[src/rtl/spatz_vrf_writer_pkg.sv]
// Shared types and geometry for the spatz VRF write-side requesters.
// The vector register file is addressed as vreg * NrWordsPerVreg + word, bank field in the LSBs.
package spatz_vrf_writer_pkg;

  localparam int unsigned VLEN    = 512;
  localparam int unsigned N_IPU   = 2;
  localparam int unsigned ELEN    = 64;
  localparam int unsigned NrVregs = 32;

  localparam int unsigned NrWordsPerVreg = VLEN / (N_IPU * ELEN);
  localparam int unsigned MaxWords       = 8 * NrWordsPerVreg;
  localparam int unsigned NWordsWidth    = $clog2(MaxWords + 1);

  localparam int unsigned VregDataWidth = N_IPU * ELEN;
  localparam int unsigned VregBeWidth   = VregDataWidth / 8;
  localparam int unsigned VregAddrWidth = $clog2(NrVregs * NrWordsPerVreg);

  typedef logic [VregAddrWidth-1:0] vreg_addr_t;
  typedef logic [VregDataWidth-1:0] vreg_data_t;
  typedef logic [VregBeWidth-1:0]   vreg_be_t;

  typedef struct packed {
    logic [4:0]             vd;
    logic [NWordsWidth-1:0] nwords;
  } writer_cmd_t;

  typedef enum logic [1:0] {
    WrIdle,
    WrBusy,
    WrDone
  } writer_state_e;

  // Truncation to the address width is what wraps v31 back to v0.
  function automatic vreg_addr_t word_addr(input logic [4:0] vd,
                                           input logic [NWordsWidth-1:0] cnt);
    return vreg_addr_t'(32'(vd) * NrWordsPerVreg) + vreg_addr_t'(cnt);
  endfunction

endpackage

[src/rtl/spatz_vrf_writer_fifo.sv]
// Small power-of-two FIFO buffering result words (data + byte enables) for the writer.
// Interface mirrors common_cells fifo_v3: full/empty flags, head visible on data_o.
module spatz_vrf_writer_fifo #(
  parameter int unsigned Width = 8,
  parameter int unsigned Depth = 2
) (
  input  logic             clk_i,
  input  logic             rst_ni,
  input  logic             push_i,
  input  logic [Width-1:0] data_i,
  input  logic             pop_i,
  output logic [Width-1:0] data_o,
  output logic             full_o,
  output logic             empty_o
);

  localparam int unsigned PtrWidth = $clog2(Depth);
  localparam int unsigned CntWidth = $clog2(Depth + 1);

  logic [Width-1:0]    mem_q [Depth];
  logic [PtrWidth-1:0] wptr_q, rptr_q;
  logic [CntWidth-1:0] cnt_q;
  logic                push_ok, pop_ok;

  assign full_o  = (cnt_q == CntWidth'(Depth));
  assign empty_o = (cnt_q == '0);
  assign push_ok = push_i & ~full_o;
  assign pop_ok  = pop_i & ~empty_o;
  assign data_o  = mem_q[rptr_q];

  // NOTE: non-blocking assignments for all state so every register samples pre-edge values.
  always_ff @(posedge clk_i or negedge rst_ni) begin
    if (!rst_ni) begin
      wptr_q <= '0;
      rptr_q <= '0;
      cnt_q  <= '0;
    end else begin
      if (push_ok) wptr_q <= wptr_q + 1'b1;
      if (pop_ok)  rptr_q <= rptr_q + 1'b1;
      unique case ({push_ok, pop_ok})
        2'b10:   cnt_q <= cnt_q + 1'b1;
        2'b01:   cnt_q <= cnt_q - 1'b1;
        default: cnt_q <= cnt_q;
      endcase
    end
  end

  // NOTE: storage is deliberately not reset; the pointers alone define what is valid.
  always_ff @(posedge clk_i) begin
    if (push_ok) mem_q[wptr_q] <= data_i;
  end

endmodule

[src/rtl/spatz_vrf_writer.sv]
// Write-back requester for one spatz_vrf write port: buffers result words and issues
// one VRF write per word, holding each request until the bank arbiter grants it.
module spatz_vrf_writer
  import spatz_vrf_writer_pkg::*;
#(
  parameter int unsigned BufDepth = 2,
  parameter int unsigned IdWidth  = 3
) (
  input  logic                     clk_i,
  input  logic                     rst_ni,
  input  logic                     cmd_valid_i,
  output logic                     cmd_ready_o,
  input  logic [4:0]               cmd_vd_i,
  input  logic [NWordsWidth-1:0]   cmd_nwords_i,
  input  logic [IdWidth-1:0]       cmd_id_i,
  input  logic                     data_valid_i,
  output logic                     data_ready_o,
  input  logic [VregDataWidth-1:0] data_i,
  input  logic [VregBeWidth-1:0]   be_i,
  output logic [VregAddrWidth-1:0] waddr_o,
  output logic [VregDataWidth-1:0] wdata_o,
  output logic                     we_o,
  output logic [VregBeWidth-1:0]   wbe_o,
  input  logic                     wvalid_i,
  output logic                     done_o,
  output logic [IdWidth-1:0]       done_id_o
);

  localparam int unsigned FifoWidth = VregDataWidth + VregBeWidth;

  writer_state_e          state_q;
  writer_cmd_t            cmd_q;
  logic [IdWidth-1:0]     id_q;
  logic [NWordsWidth-1:0] word_cnt_q;

  logic [FifoWidth-1:0] fifo_head;
  logic                 fifo_full, fifo_empty;
  logic                 busy, grant;

  spatz_vrf_writer_fifo #(
    .Width (FifoWidth),
    .Depth (BufDepth)
  ) i_buf (
    .clk_i   (clk_i),
    .rst_ni  (rst_ni),
    .push_i  (data_valid_i),
    .data_i  ({data_i, be_i}),
    .pop_i   (grant),
    .data_o  (fifo_head),
    .full_o  (fifo_full),
    .empty_o (fifo_empty)
  );

  assign busy         = (state_q == WrBusy);
  assign we_o         = busy & ~fifo_empty;
  assign grant        = we_o & wvalid_i;
  assign data_ready_o = ~fifo_full;
  assign cmd_ready_o  = (state_q == WrIdle);
  assign done_o       = (state_q == WrDone);
  assign done_id_o    = done_o ? id_q : '0;

  // Idle ports read as zero so a downstream mux sees a clean bus outside requests.
  assign waddr_o          = busy ? word_addr(cmd_q.vd, word_cnt_q) : '0;
  assign {wdata_o, wbe_o} = we_o ? fifo_head : '0;

  always_ff @(posedge clk_i or negedge rst_ni) begin
    if (!rst_ni) begin
      state_q    <= WrIdle;
      cmd_q      <= '0;
      id_q       <= '0;
      word_cnt_q <= '0;
    end else begin
      unique case (state_q)
        WrIdle: begin
          if (cmd_valid_i) begin
            cmd_q      <= '{vd: cmd_vd_i, nwords: cmd_nwords_i};
            id_q       <= cmd_id_i;
            word_cnt_q <= '0;
            state_q    <= (cmd_nwords_i == '0) ? WrDone : WrBusy;
          end
        end
        WrBusy: begin
          if (grant) begin
            word_cnt_q <= word_cnt_q + 1'b1;
            if (word_cnt_q == cmd_q.nwords - 1'b1) state_q <= WrDone;
          end
        end
        WrDone:  state_q <= WrIdle;
        default: state_q <= WrIdle;
      endcase
    end
  end

endmodule

[config.mk]
export PLATFORM = ihp-sg13g2
export DESIGN_NAME = spatz_vrf_writer
export DESIGN_NICKNAME = d
export VERILOG_FILES = /design/src/rtl/spatz_vrf_writer_pkg.sv /design/src/rtl/spatz_vrf_writer_fifo.sv /design/src/rtl/spatz_vrf_writer.sv
export SDC_FILE = /design/constraint.sdc
export NUM_CORES = 1
export LEC_CHECK = 0
export ABC_AREA = 1
export ABC_CLOCK_PERIOD_IN_PS = 1000
export BUFFER_PORTS_ARGS = -buffer_cell sg13g2_buf_2
export CAP_MARGIN = 20
export CORE_MARGIN = 24
export CORE_UTILIZATION = 40
export CTS_CLUSTER_SIZE = 6
export DETAILED_ROUTE_END_ITERATION = 12
export GPL_TIMING_DRIVEN = 0
export SYNTH_ARGS = -nofsm -noshare
export SYNTH_HDL_FRONTEND = slang
export SYNTH_SLANG_ARGS = --single-unit
[constraint.sdc]
create_clock -name clk_i -period 1 [get_ports clk_i]
set_input_delay 0.15 -clock clk_i [delete_from_list [all_inputs] [get_ports clk_i]]
set_output_delay 0.15 -clock clk_i [all_outputs]
set_load 0.005 [all_outputs]
## After elaboration in Yosys (flattened, before gate mapping)

Memory sizes are Yosys's and may differ from the RTL's.
Index checks and enable logic that the tools add are counted.

- Add/subtract/negate cells: 7
- Equal/unequal tests: 9
- Muxes and demuxes: 14
- Bitwise gates (word level): 6
- Reductions and logical operators: 8

Operators by type and width:

| kind | count |
|---|---|
| 2-to-1 mux 144 bit | 1 |
| 2-to-1 mux 6 bit | 2 |
| one-hot mux 6 bit (2 select lines) | 1 |
| 2-to-1 mux 2 bit | 4 |
| one-hot mux 2 bit (2 select lines) | 2 |
| adder 7 x 6 -> 7 bit | 1 |
| 2-to-1 mux 7 bit | 1 |
| adder 6 x 1 -> 6 bit, second input constant | 1 |
| equality test 2 bit, second input constant | 3 |
| equality test 6 bit | 1 |
| zero test 6 bit | 1 |
| AND reduction 3 bit | 2 |
| subtractor 6 x 1 -> 6 bit, second input constant | 1 |
| bitwise AND 1 bit | 4 |
| equality test 2 x 1 -> 1 bit, second input constant | 2 |
| zero test 2 bit | 2 |
| != test 2 x 1 -> 1 bit, second input constant | 2 |
| nonzero test 2 bit | 2 |
| 2-to-1 mux 3 bit | 1 |
| adder 1 bit, second input constant | 2 |
| adder 2 x 1 -> 2 bit, second input constant | 1 |
| 2-to-1 mux 1 bit | 2 |
| != test 2 bit, second input constant | 1 |
| inverter 1 bit | 2 |
| other kinds (2) | 2 |

- Bits in registers: 26
- RAM bits: 288
- Bits of input ports: 163
- Output and inout bits: 158
- Logic and storage cells: 53
- Memories kept: 1

Memory list:

| name | words | bits a word | read ports | clocked after memory_dff | wr ports | line | source |
|---|---|---|---|---|---|---|---|
| i_buf.mem_q | 2 | 144 | 1 | 0 | 1 | spatz_vrf_writer_fifo.sv:20 | `logic [Width-1:0] mem_q [Depth];` |

## Longest topological paths before layout

Gate-level depths: netlist (run 1).

- Depth in word-level cells: 7
- Mapped depth: 13

## Modules after synthesis

A second synthesis (run 1) with hierarchy kept.

- Cells, all modules: 1,788
- Area total of the unflattened synthesis: 30,732.3 um^2

By module, submodules not included:

| module | instances | cells each | area an instance (um^2) | sequential area each (um^2) |
|---|---|---|---|---|
| spatz_vrf_writer_fifo | 1 | 1,468 | 27,009.2 | 14,304.7 |
| spatz_vrf_writer | 1 | 320 | 3,723.1 | 1,077.8 |

## Worst setup path before layout (run 1)

No wires, ideal clock.

- Path kind: flip-flop to flip-flop
- Start point: register state_q[1]
- End point: register word_cnt_q[4]
- Setup time: 0.127 ns
- Arrival time: 0.875 ns
- Required time: 0.873 ns
- Setup slack: -0.002 ns
- Cell stages (with the launch flop): 10
- Buffers on the path: 0
- Clock period less this slack: 1.002 ns
- Cells stage by stage: dfrbpq_1 inv_4 nand2_2 a21oi_2 nand2_2 a22oi_1 nand2_2 inv_4 nand4_1 o21ai_1

- Longest elaborated chain between the ends: 5

RTL lines:

| item | line | source |
|---|---|---|
| from (decl) | spatz_vrf_writer.sv:31 | `writer_state_e state_q;` |
| from (signal assigned) | spatz_vrf_writer.sv:68 | `state_q <= WrIdle;` |
| from (signal assigned) | spatz_vrf_writer.sv:79 | `state_q <= (cmd_nwords_i == '0) ? WrDone : WrBusy;` |
| from (signal assigned) | spatz_vrf_writer.sv:85 | `if (word_cnt_q == cmd_q.nwords - 1'b1) state_q <= WrDone;` |
| equality test 2 x 1 -> 1 bit | spatz_vrf_writer.sv:54 | `assign busy = (state_q == WrBusy);` |
| bitwise AND 1 bit | spatz_vrf_writer.sv:55 | `assign we_o = busy & ~fifo_empty;` |
| via we_o | spatz_vrf_writer.sv:22 | `output logic we_o,` |
| bitwise AND 1 bit | spatz_vrf_writer.sv:56 | `assign grant = we_o & wvalid_i;` |
| != test 2 x 1 -> 1 bit (no source line) | n/a |  |
| AND reduction 3 bit (no source line) | n/a |  |
| to (signal assigned) | spatz_vrf_writer.sv:84 | `word_cnt_q <= word_cnt_q + 1'b1;` |
| to (decl) | spatz_vrf_writer.sv:34 | `logic [NWordsWidth-1:0] word_cnt_q;` |

The timed path passes the listed nets, and every way through them passes these cells.
A chain may end at the register's enable or synchronous reset.

## Worst setup path in the final report (run 1)

- Start point: register i_buf.cnt_q[1]
- End point: output wdata_o[60]

- Longest elaborated chain between the ends: 4

RTL lines:

| item | line | source |
|---|---|---|
| from (decl) | spatz_vrf_writer_fifo.sv:22 | `logic [CntWidth-1:0] cnt_q;` |
| from (signal assigned) | spatz_vrf_writer_fifo.sv:41 | `2'b10: cnt_q <= cnt_q + 1'b1;` |
| from (signal assigned) | spatz_vrf_writer_fifo.sv:42 | `2'b01: cnt_q <= cnt_q - 1'b1;` |
| from (signal assigned) | spatz_vrf_writer_fifo.sv:43 | `default: cnt_q <= cnt_q;` |
| zero test 2 bit | spatz_vrf_writer_fifo.sv:26 | `assign empty_o = (cnt_q == '0);` |
| inverter 1 bit | spatz_vrf_writer.sv:55 |  |
| bitwise AND 1 bit | spatz_vrf_writer.sv:55 |  |
| 2-to-1 mux 144 bit | spatz_vrf_writer.sv:64 | `assign {wdata_o, wbe_o} = we_o ? fifo_head : '0;` |
| to (decl) | spatz_vrf_writer.sv:21 | `output logic [VregDataWidth-1:0] wdata_o,` |

No other way between the ends.

==> results of run 1 <==
-- sequential cells by signal, summed over array words and instances, names as in the netlist --
| name | flops |
|---|---|
| i_buf.rptr_q | 1 |
| cmd_q | 11 |
| i_buf.mem_q | 288 |
| word_cnt_q | 6 |
| i_buf.cnt_q | 2 |
| i_buf.wptr_q | 1 |
| id_q | 3 |
| state_q | 2 |
-- timing repair --
| item | 4_1_cts | 5_1_grt |
|---|---|---|
| endpoints found under the hold margin | 268 | 5 |
| gates resized for setup | 454 | 207 |
| setup buffers | 54 | 47 |
| pin swaps | 33 | 32 |
| setup endpoints to repair | 462 | 469 |
| hold buffers | 146 | 4 |
-- path summary, 6_finish.rpt --
check	start	to	slack, ns	cells past startpoint
max	i_buf.cnt_q[1]	wdata_o[60]	-0.56	11
min	data_i[77]	i_buf.mem_q[0][93]	0.03	3
max reg2reg	i_buf.cnt_q[1]	word_cnt_q[1]	-0.29	11
min reg2reg	i_buf.mem_q[0][79]	i_buf.mem_q[0][79]	0.28	2
max in group asynchronous	rst_ni	cmd_q[4]	0.59	3
min in group asynchronous	rst_ni	word_cnt_q[5]	0.28	3
-- synth_stat cells (all sizes together) --
cell type,count
nand2,321
dfrbpq,314
o21ai,300
inv,167
nor2,159
a21oi,155
nor2b,150
buf,117
xnor2,11
nand3,10
mux2,9
nor3,5
and2,4
a22oi,2
nand2b,2
nand4,2
xor2,2
and3,1
tiehi,1
-- critical path: stages, from the launching register on --
cell and delay (ns):
dfrbpq_1 0.21, inv_2 0.05, a21oi_2 0.10, inv_4 0.06, buf_16 0.09, buf_1 0.08, buf_8 0.08, buf_8 0.07
buf_8 0.08, buf_16 0.08, nor2_1 0.05, buf_2 0.10
-- final cells by class --
cell class              instances  area [um^2]
fillers                      3260        23800
flip-flops and latches        314        15400
multi-input cells            1133        10400
repair buffers                669         9210
clock buffers                  65         2750
plain buffers                 111         2440
tie cells                     288         2090
inverters                     167          949
clock inverters                 1         10.9
-- power groups by stage --
stage	combinational, uW	sequential (uW)	clock (uW)
floorplan	9860	26500	0
global placement	15300	26800	0
detailed placement	16700	27000	0
CTS	23700	27000	13000
global route	28800	27400	13600
finish	26700	27100	12900
-- metal layers --
layer | up-vias | track usage, % | routed length (um)
Metal1 | 7543 | - | -
Metal2 | 6654 | 25.4 | 42100
Metal3 | 239 | 16.1 | 33300
Metal4 | 0 | 0.117 | 1480
Metal5 | - | 0 | 0
-- cells by family (layout without fill, tap and decap cells) --
| group | count (synthesis) | in the layout |
|---|---|---|
| AOI/OAI and AO/OA | 457 | 457 |
| and+or+nand+nor | 654 | 654 |
| other | 1 | 288 |
| muxes | 9 | 9 |
| xor gates and xnor gates | 13 | 13 |
| DFF | 314 | 314 |
| buffers and inverters | 284 | 1013 |
-- metrics by stage --
stage,setup TNS [ns],std cells,total power [uW]
after floorplan,-0.00188,2019,36300
after global placement,-153.12,2339,42100
after detailed placement,-437.56,2458,43700
after CTS,-171.37,2721,63700
after global routing,-179.46,2748,69800
final,-130.38,2748,66700
==> flow_summary.json, run 1 <==
{
  "p_clk_share_pct": 19.4,
  "worstPathRequired_ns": 0.85,
  "skew_ns": 0.0121,
  "die_h_um": 309,
  "setup_slack_ns": -0.559,
  "setup_violations": 466,
  "area_growth_pct": 58.7,
  "crit_path_start_kind": "register",
  "post_dp_cell_area_um2": 33100,
  "p_sw_uw": 18400,
  "run_status": "complete, but fails checks",
  "synth_area_um2": 27200,
  "fin_crit_sh_pct": 156,
  "finalWirelength_um": 76900,
  "fin_hold_ws_ns": 0.0277,
  "seq_area_frac_synth_pct": 56.5,
  "coreArea_um2": 67000,
  "power_density_nw_per_um2": 1540,
  "clk_latency_ns": 0.35,
  "violations": "setup timing",
  "numCtsBuffers": 62,
  "detail-route-antenna-nets": 0,
  "drv_fanout": 0,
  "htree_levels": 3,
  "internal_power_uw": 48300,
  "slew_viol_final": 0,
  "grtUsageTotal_pct": 10.2,
  "swShare_pct": 27.6,
  "slew_headroom_pct": 89.1,
  "ioPinCount": 321,
  "design_area_um2": 43200,
  "rsz0062_at_grt": "yes",
  "synthMuxAreaShare_pct": 0.600,
  "grt-ovfl-total": 0,
  "place.gp.congestion": 0.560,
  "end_kind": "output pin",
  "synth_comb_area_leader": "simple AND/OR/NAND/NOR gates",
  "synth-simple-area-share_pct": 18.7,
  "tritoncts": "done",
  "final_cell_mix": "368 x buf_2, 312 x nand2_1, 310 x dfrbpq_1",
  "cap_violations": 0,
  "grt_pass1_vias": 15176,
  "drc": 0,
  "drive_gt1_share_pct": 30.5,
  "pre_cts_ws_ns": -1.27,
  "path_clk_slew_ns": 0.03,
  "ys_types": 26,
  "p_comb_share_pct": 40.0,
  "fin_util_pct": 64.5,
  "synth_compound_area_share_pct": 15.3,
  "start_util_pct": 40.6,
  "arrival_ns": 1.41,
  "fin_nets": 2909,
  "clockBufferDepth": 3,
  "synth.area.top_cells": "dfrbpq_1 56%, o21ai_1 10%, nand2_1 8.5%",
  "num_rows": 68,
  "fin_crit_ns": 1.56,
  "layout_commonest_cell": "buf_2",
  "grt_pass1_wl_um": 111000,
  "tightestPinTransition_ns": 0.272,
  "die_width_um": 309,
  "clock-sinks": 314,
  "yosysTopAreaCell": "dfrbpq_1",
  "max_freq_mhz": 641,
  "avgSynthCellArea_um2": 15.7,
  "critPathMaxFanout": 8,
  "synth-xor-area-share_pct": 0.693,
  "synthCells": 1732,
  "ir_worst_vdd_v": 0.0192,
  "drt_iter0_markers": 661,
  "taps": 0,
  "port_buffers": 320,
  "min_path_type": "input port to register",
  "yosysWarnings": 1,
  "worst-setup-path-type": "register to output pin",
  "dr.pass1.iters": 5,
  "yosys.area.top_type_share_pct": 56.5,
  "diodes": 0,
  "leakagePower_uw": 1.90,
  "synth_seq_cells": 314,
  "vias": 14436,
  "cts_root_buffer": "buf_8",
  "power_frac_seq_pct": 40.6,
  "dieArea_um2": 95400,
  "vias_per_cell": 5.25,
  "antenna_found_initial": 0,
  "grt_max_degree": 11,
  "post_drt_wl_per_cell_um": 28.0,
  "hpwl_um": 56400,
  "hold_viol_final": 0
}
No activity file was read; power rests on OpenSTA's default activity.
==> inputs of run 2 (changes only) <==
--- a/config.mk
+++ b/config.mk
@@ -16,4 +16,5 @@
 export GPL_TIMING_DRIVEN = 0
 export SYNTH_ARGS = -nofsm -noshare
 export SYNTH_HDL_FRONTEND = slang
+export SYNTH_HIERARCHICAL = 1
 export SYNTH_SLANG_ARGS = --single-unit
==> run 2 against run 1 <==
  * Critical path depth is 1 higher
  * Utilization is 0.83 points higher
  * Sequential share of layout area is 4.3 points lower
  * First-iteration DRC count is 41% higher
  * Total power is 13% higher
  * The run still ends with setup timing unresolved
  * Largest cell class unchanged
==> flow_summary.json, run 2 <==
{
  "tns_ns": -139.97,
  "start_util_pct": 40.8,
  "clk_latency_ns": 0.35,
  "setup_violations": 457,
  "port_buffers": 319,
  "vias_per_cell": 5.60,
  "dieArea_um2": 106000,
  "taps": 0,
  "r2r_start": "i_buf/cnt_q[0]",
  "grt_pass1_vias": 16810,
  "synth_ff_type": "dfrbpq_1",
  "crit_start": "state_q[1]",
  "num_rows": 72,
  "synth_most_common_cell": "nand2_1",
  "ys_types": 26,
  "antenna_found_initial": 0,
  "clockBufferDepth": 3,
  "post_dp_cell_area_um2": 36900,
  "leakagePower_uw": 2.17,
  "synth_area_um2": 30700,
  "tritoncts": "done",
  "cap_violations": 0,
  "max_freq_mhz": 634,
  "die_width_um": 325,
  "area_growth_pct": 60.2,
  "cts_root_buffer": "buf_8",
  "diodes": 0,
  "tightestPinTransition_ns": 0.266,
  "yosys.area.top_type_share_pct": 50.1,
  "seq_area_frac_synth_pct": 50.1,
  "routed-wl-metal3_um": 39300,
  "grt_pass1_wl_um": 129000,
  "end_kind": "output pin",
  "final_cell_mix": "415 x buf_2, 406 x nand2_1, 305 x dfrbpq_1",
  "synth_seq_cells": 314,
  "numCtsBuffers": 62,
  "dpl.cell_count": 2561,
  "largestRegisters": "i_buf/mem_q (288), cmd_q (11), word_cnt_q (6)",
  "dr_wl_metal4_um": 3390,
  "drive_gt1_share_pct": 36.5,
  "crit_path_start_kind": "register",
  "post_drt_wl_per_cell_um": 31.1,
  "avgSynthCellArea_um2": 17.2,
  "run_status": "complete, but fails checks",
  "htree_levels": 3,
  "fin_nets": 3070,
  "fin_crit_sh_pct": 158,
  "dr.pass1.iters": 5,
  "synthCells": 1788,
  "skew_ns": 0.00689,
  "layout_commonest_cell": "buf_2",
  "place.gp.congestion": 0.576,
  "rsz0062_at_grt": "yes",
  "finalWirelength_um": 90800,
  "fin_hold_ws_ns": 0.115,
  "drc": 0,
  "synth_commonest_cells": "497 x nand2_1, 314 x dfrbpq_1, 291 x nand4_1, 153 x mux2_1, 145 x nor2b_1",
  "coreArea_um2": 75400,
  "regArea_um2": 15400,
  "slew_viol_final": 0,
  "hold_viol_final": 0,
  "drv_fanout": 0,
  "fin_crit_ns": 1.58,
  "path_clk_slew_ns": 0.03,
  "multiInputGateArea_um2": 13600,
  "yosysTopAreaCell": "dfrbpq_1",
  "instances_no_fill": 2921,
  "grtUsageTotal_pct": 10.6,
  "design_area_um2": 49200,
  "largest_reg_flops": 288,
  "critPathMaxFanout": 8,
  "setup_slack_ns": -0.578,
  "regMostFlops": "i_buf/mem_q",
  "worstPathRequired_ns": 0.85,
  "topRoutingLayerUsed": "Metal5",
  "min_path_type": "input port to register",
  "arrival_ns": 1.43,
  "power_density_nw_per_um2": 1530,
  "ir_worst_vdd_v": 0.0294,
  "worst-setup-path-type": "register to output pin",
  "synth.area.top_cells": "dfrbpq_1 50%, nand2_1 12%, nand4_1 10%",
  "hold_start": "data_valid_i",
  "fillerInstances": 3433,
  "slew_headroom_pct": 89.4,
  "drt_iter0_markers": 932,
  "ioPinCount": 321,
  "yosysWarnings": 4,
  "grt-ovfl-total": 0,
  "die_h_um": 325,
  "pre_cts_ws_ns": -1.46,
  "detail-route-antenna-nets": 0,
  "grt_max_degree": 9,
  "vias": 16345,
  "hpwl_um": 66800,
  "clock-sinks": 314,
  "metal2Wirelength_um": 48100,
  "violations": "setup timing"
}
[run 2: cell types whose count changed in the layout (fill, tap and decap cells not counted), sizes merged, moves of 137 or more]
cell   previous run  this run
mux2              9       153
o21ai           300        13
a21oi           155        10
nand4             2       291
nand2           321       612
inv             168        31
buf             695       850
[run 2: area by class of cell]
type,count,share of cell area [%]
clock buffer,77,5.77
sequential,314,31.3
multi-input combinational,1280,27.7
timing repair buffer,780,24.3
buffer,151,6.33
clock inverter,1,0.0221
inverter,30,0.435
tie,288,4.24
[run 2: report_power, final]
part,total (uW),switching (uW),internal (uW)
sequential,27400,2250,25100
combinational,35000,13800,21200
clock,13100,4250,8860
total,75400,20200,55200
[run 2: through the flow]
stage,total power (uW),utilization [%]
finish,75400,65.3
global route,78700,65.3
floorplan,41000,-
global placement,47600,47.4
detailed placement,49500,49.0
CTS,68500,59.8
[run 2: final timing paths]
kind / endpoint / slack, ns / depth (start not counted)
worst min-delay path: i_buf/cnt_q[1] / 0.12 / 4
worst max register to register: i_buf/mem_q[0][55] / -0.32 / 15
max in group asynchronous: state_q[0] / 0.32 / 4
min in group asynchronous: cmd_q[9] / 0.18 / 2
worst max-delay path: wdata_o[125] / -0.58 / 12
worst min register to register: i_buf/mem_q[1][119] / 0.28 / 2
[run 2: kinds of logic after synthesis]
group	count (synthesis)	share of synthesized area, %
compound gates	24	0.714
mux	153	9.03
simple gates	1093	31.6
flops	314	50.1
buf+inv	193	8.08
xor+xnor	10	0.472
other cells	1	0.0236
[run 2: worst max-delay path, stage by stage (launching register included)]
cell and delay, ns:
dfrbpq_2 0.19, inv_4 0.03, nand2_2 0.07, nor2_2 0.07, buf_2 0.09, inv_4 0.04, buf_16 0.08, buf_16 0.07
buf_16 0.08, buf_16 0.08, buf_16 0.08, nor2b_2 0.09, buf_2 0.11
[run 2: timing repair]
item,CTS,global route
hold buffers,158,0
endpoints found under the hold margin,298,0
pin swaps,12,68
resized for setup,342,465
setup buffers,42,105
endpoints found under the setup margin,466,470
[run 2: routing by layer]
layer / vias up / global-route usage [%]
Metal1: 8314 / -
Metal2: 7583 / 25.8
Metal4: 2 / 0.472
Metal3: 446 / 17.0
Metal5: - / 0
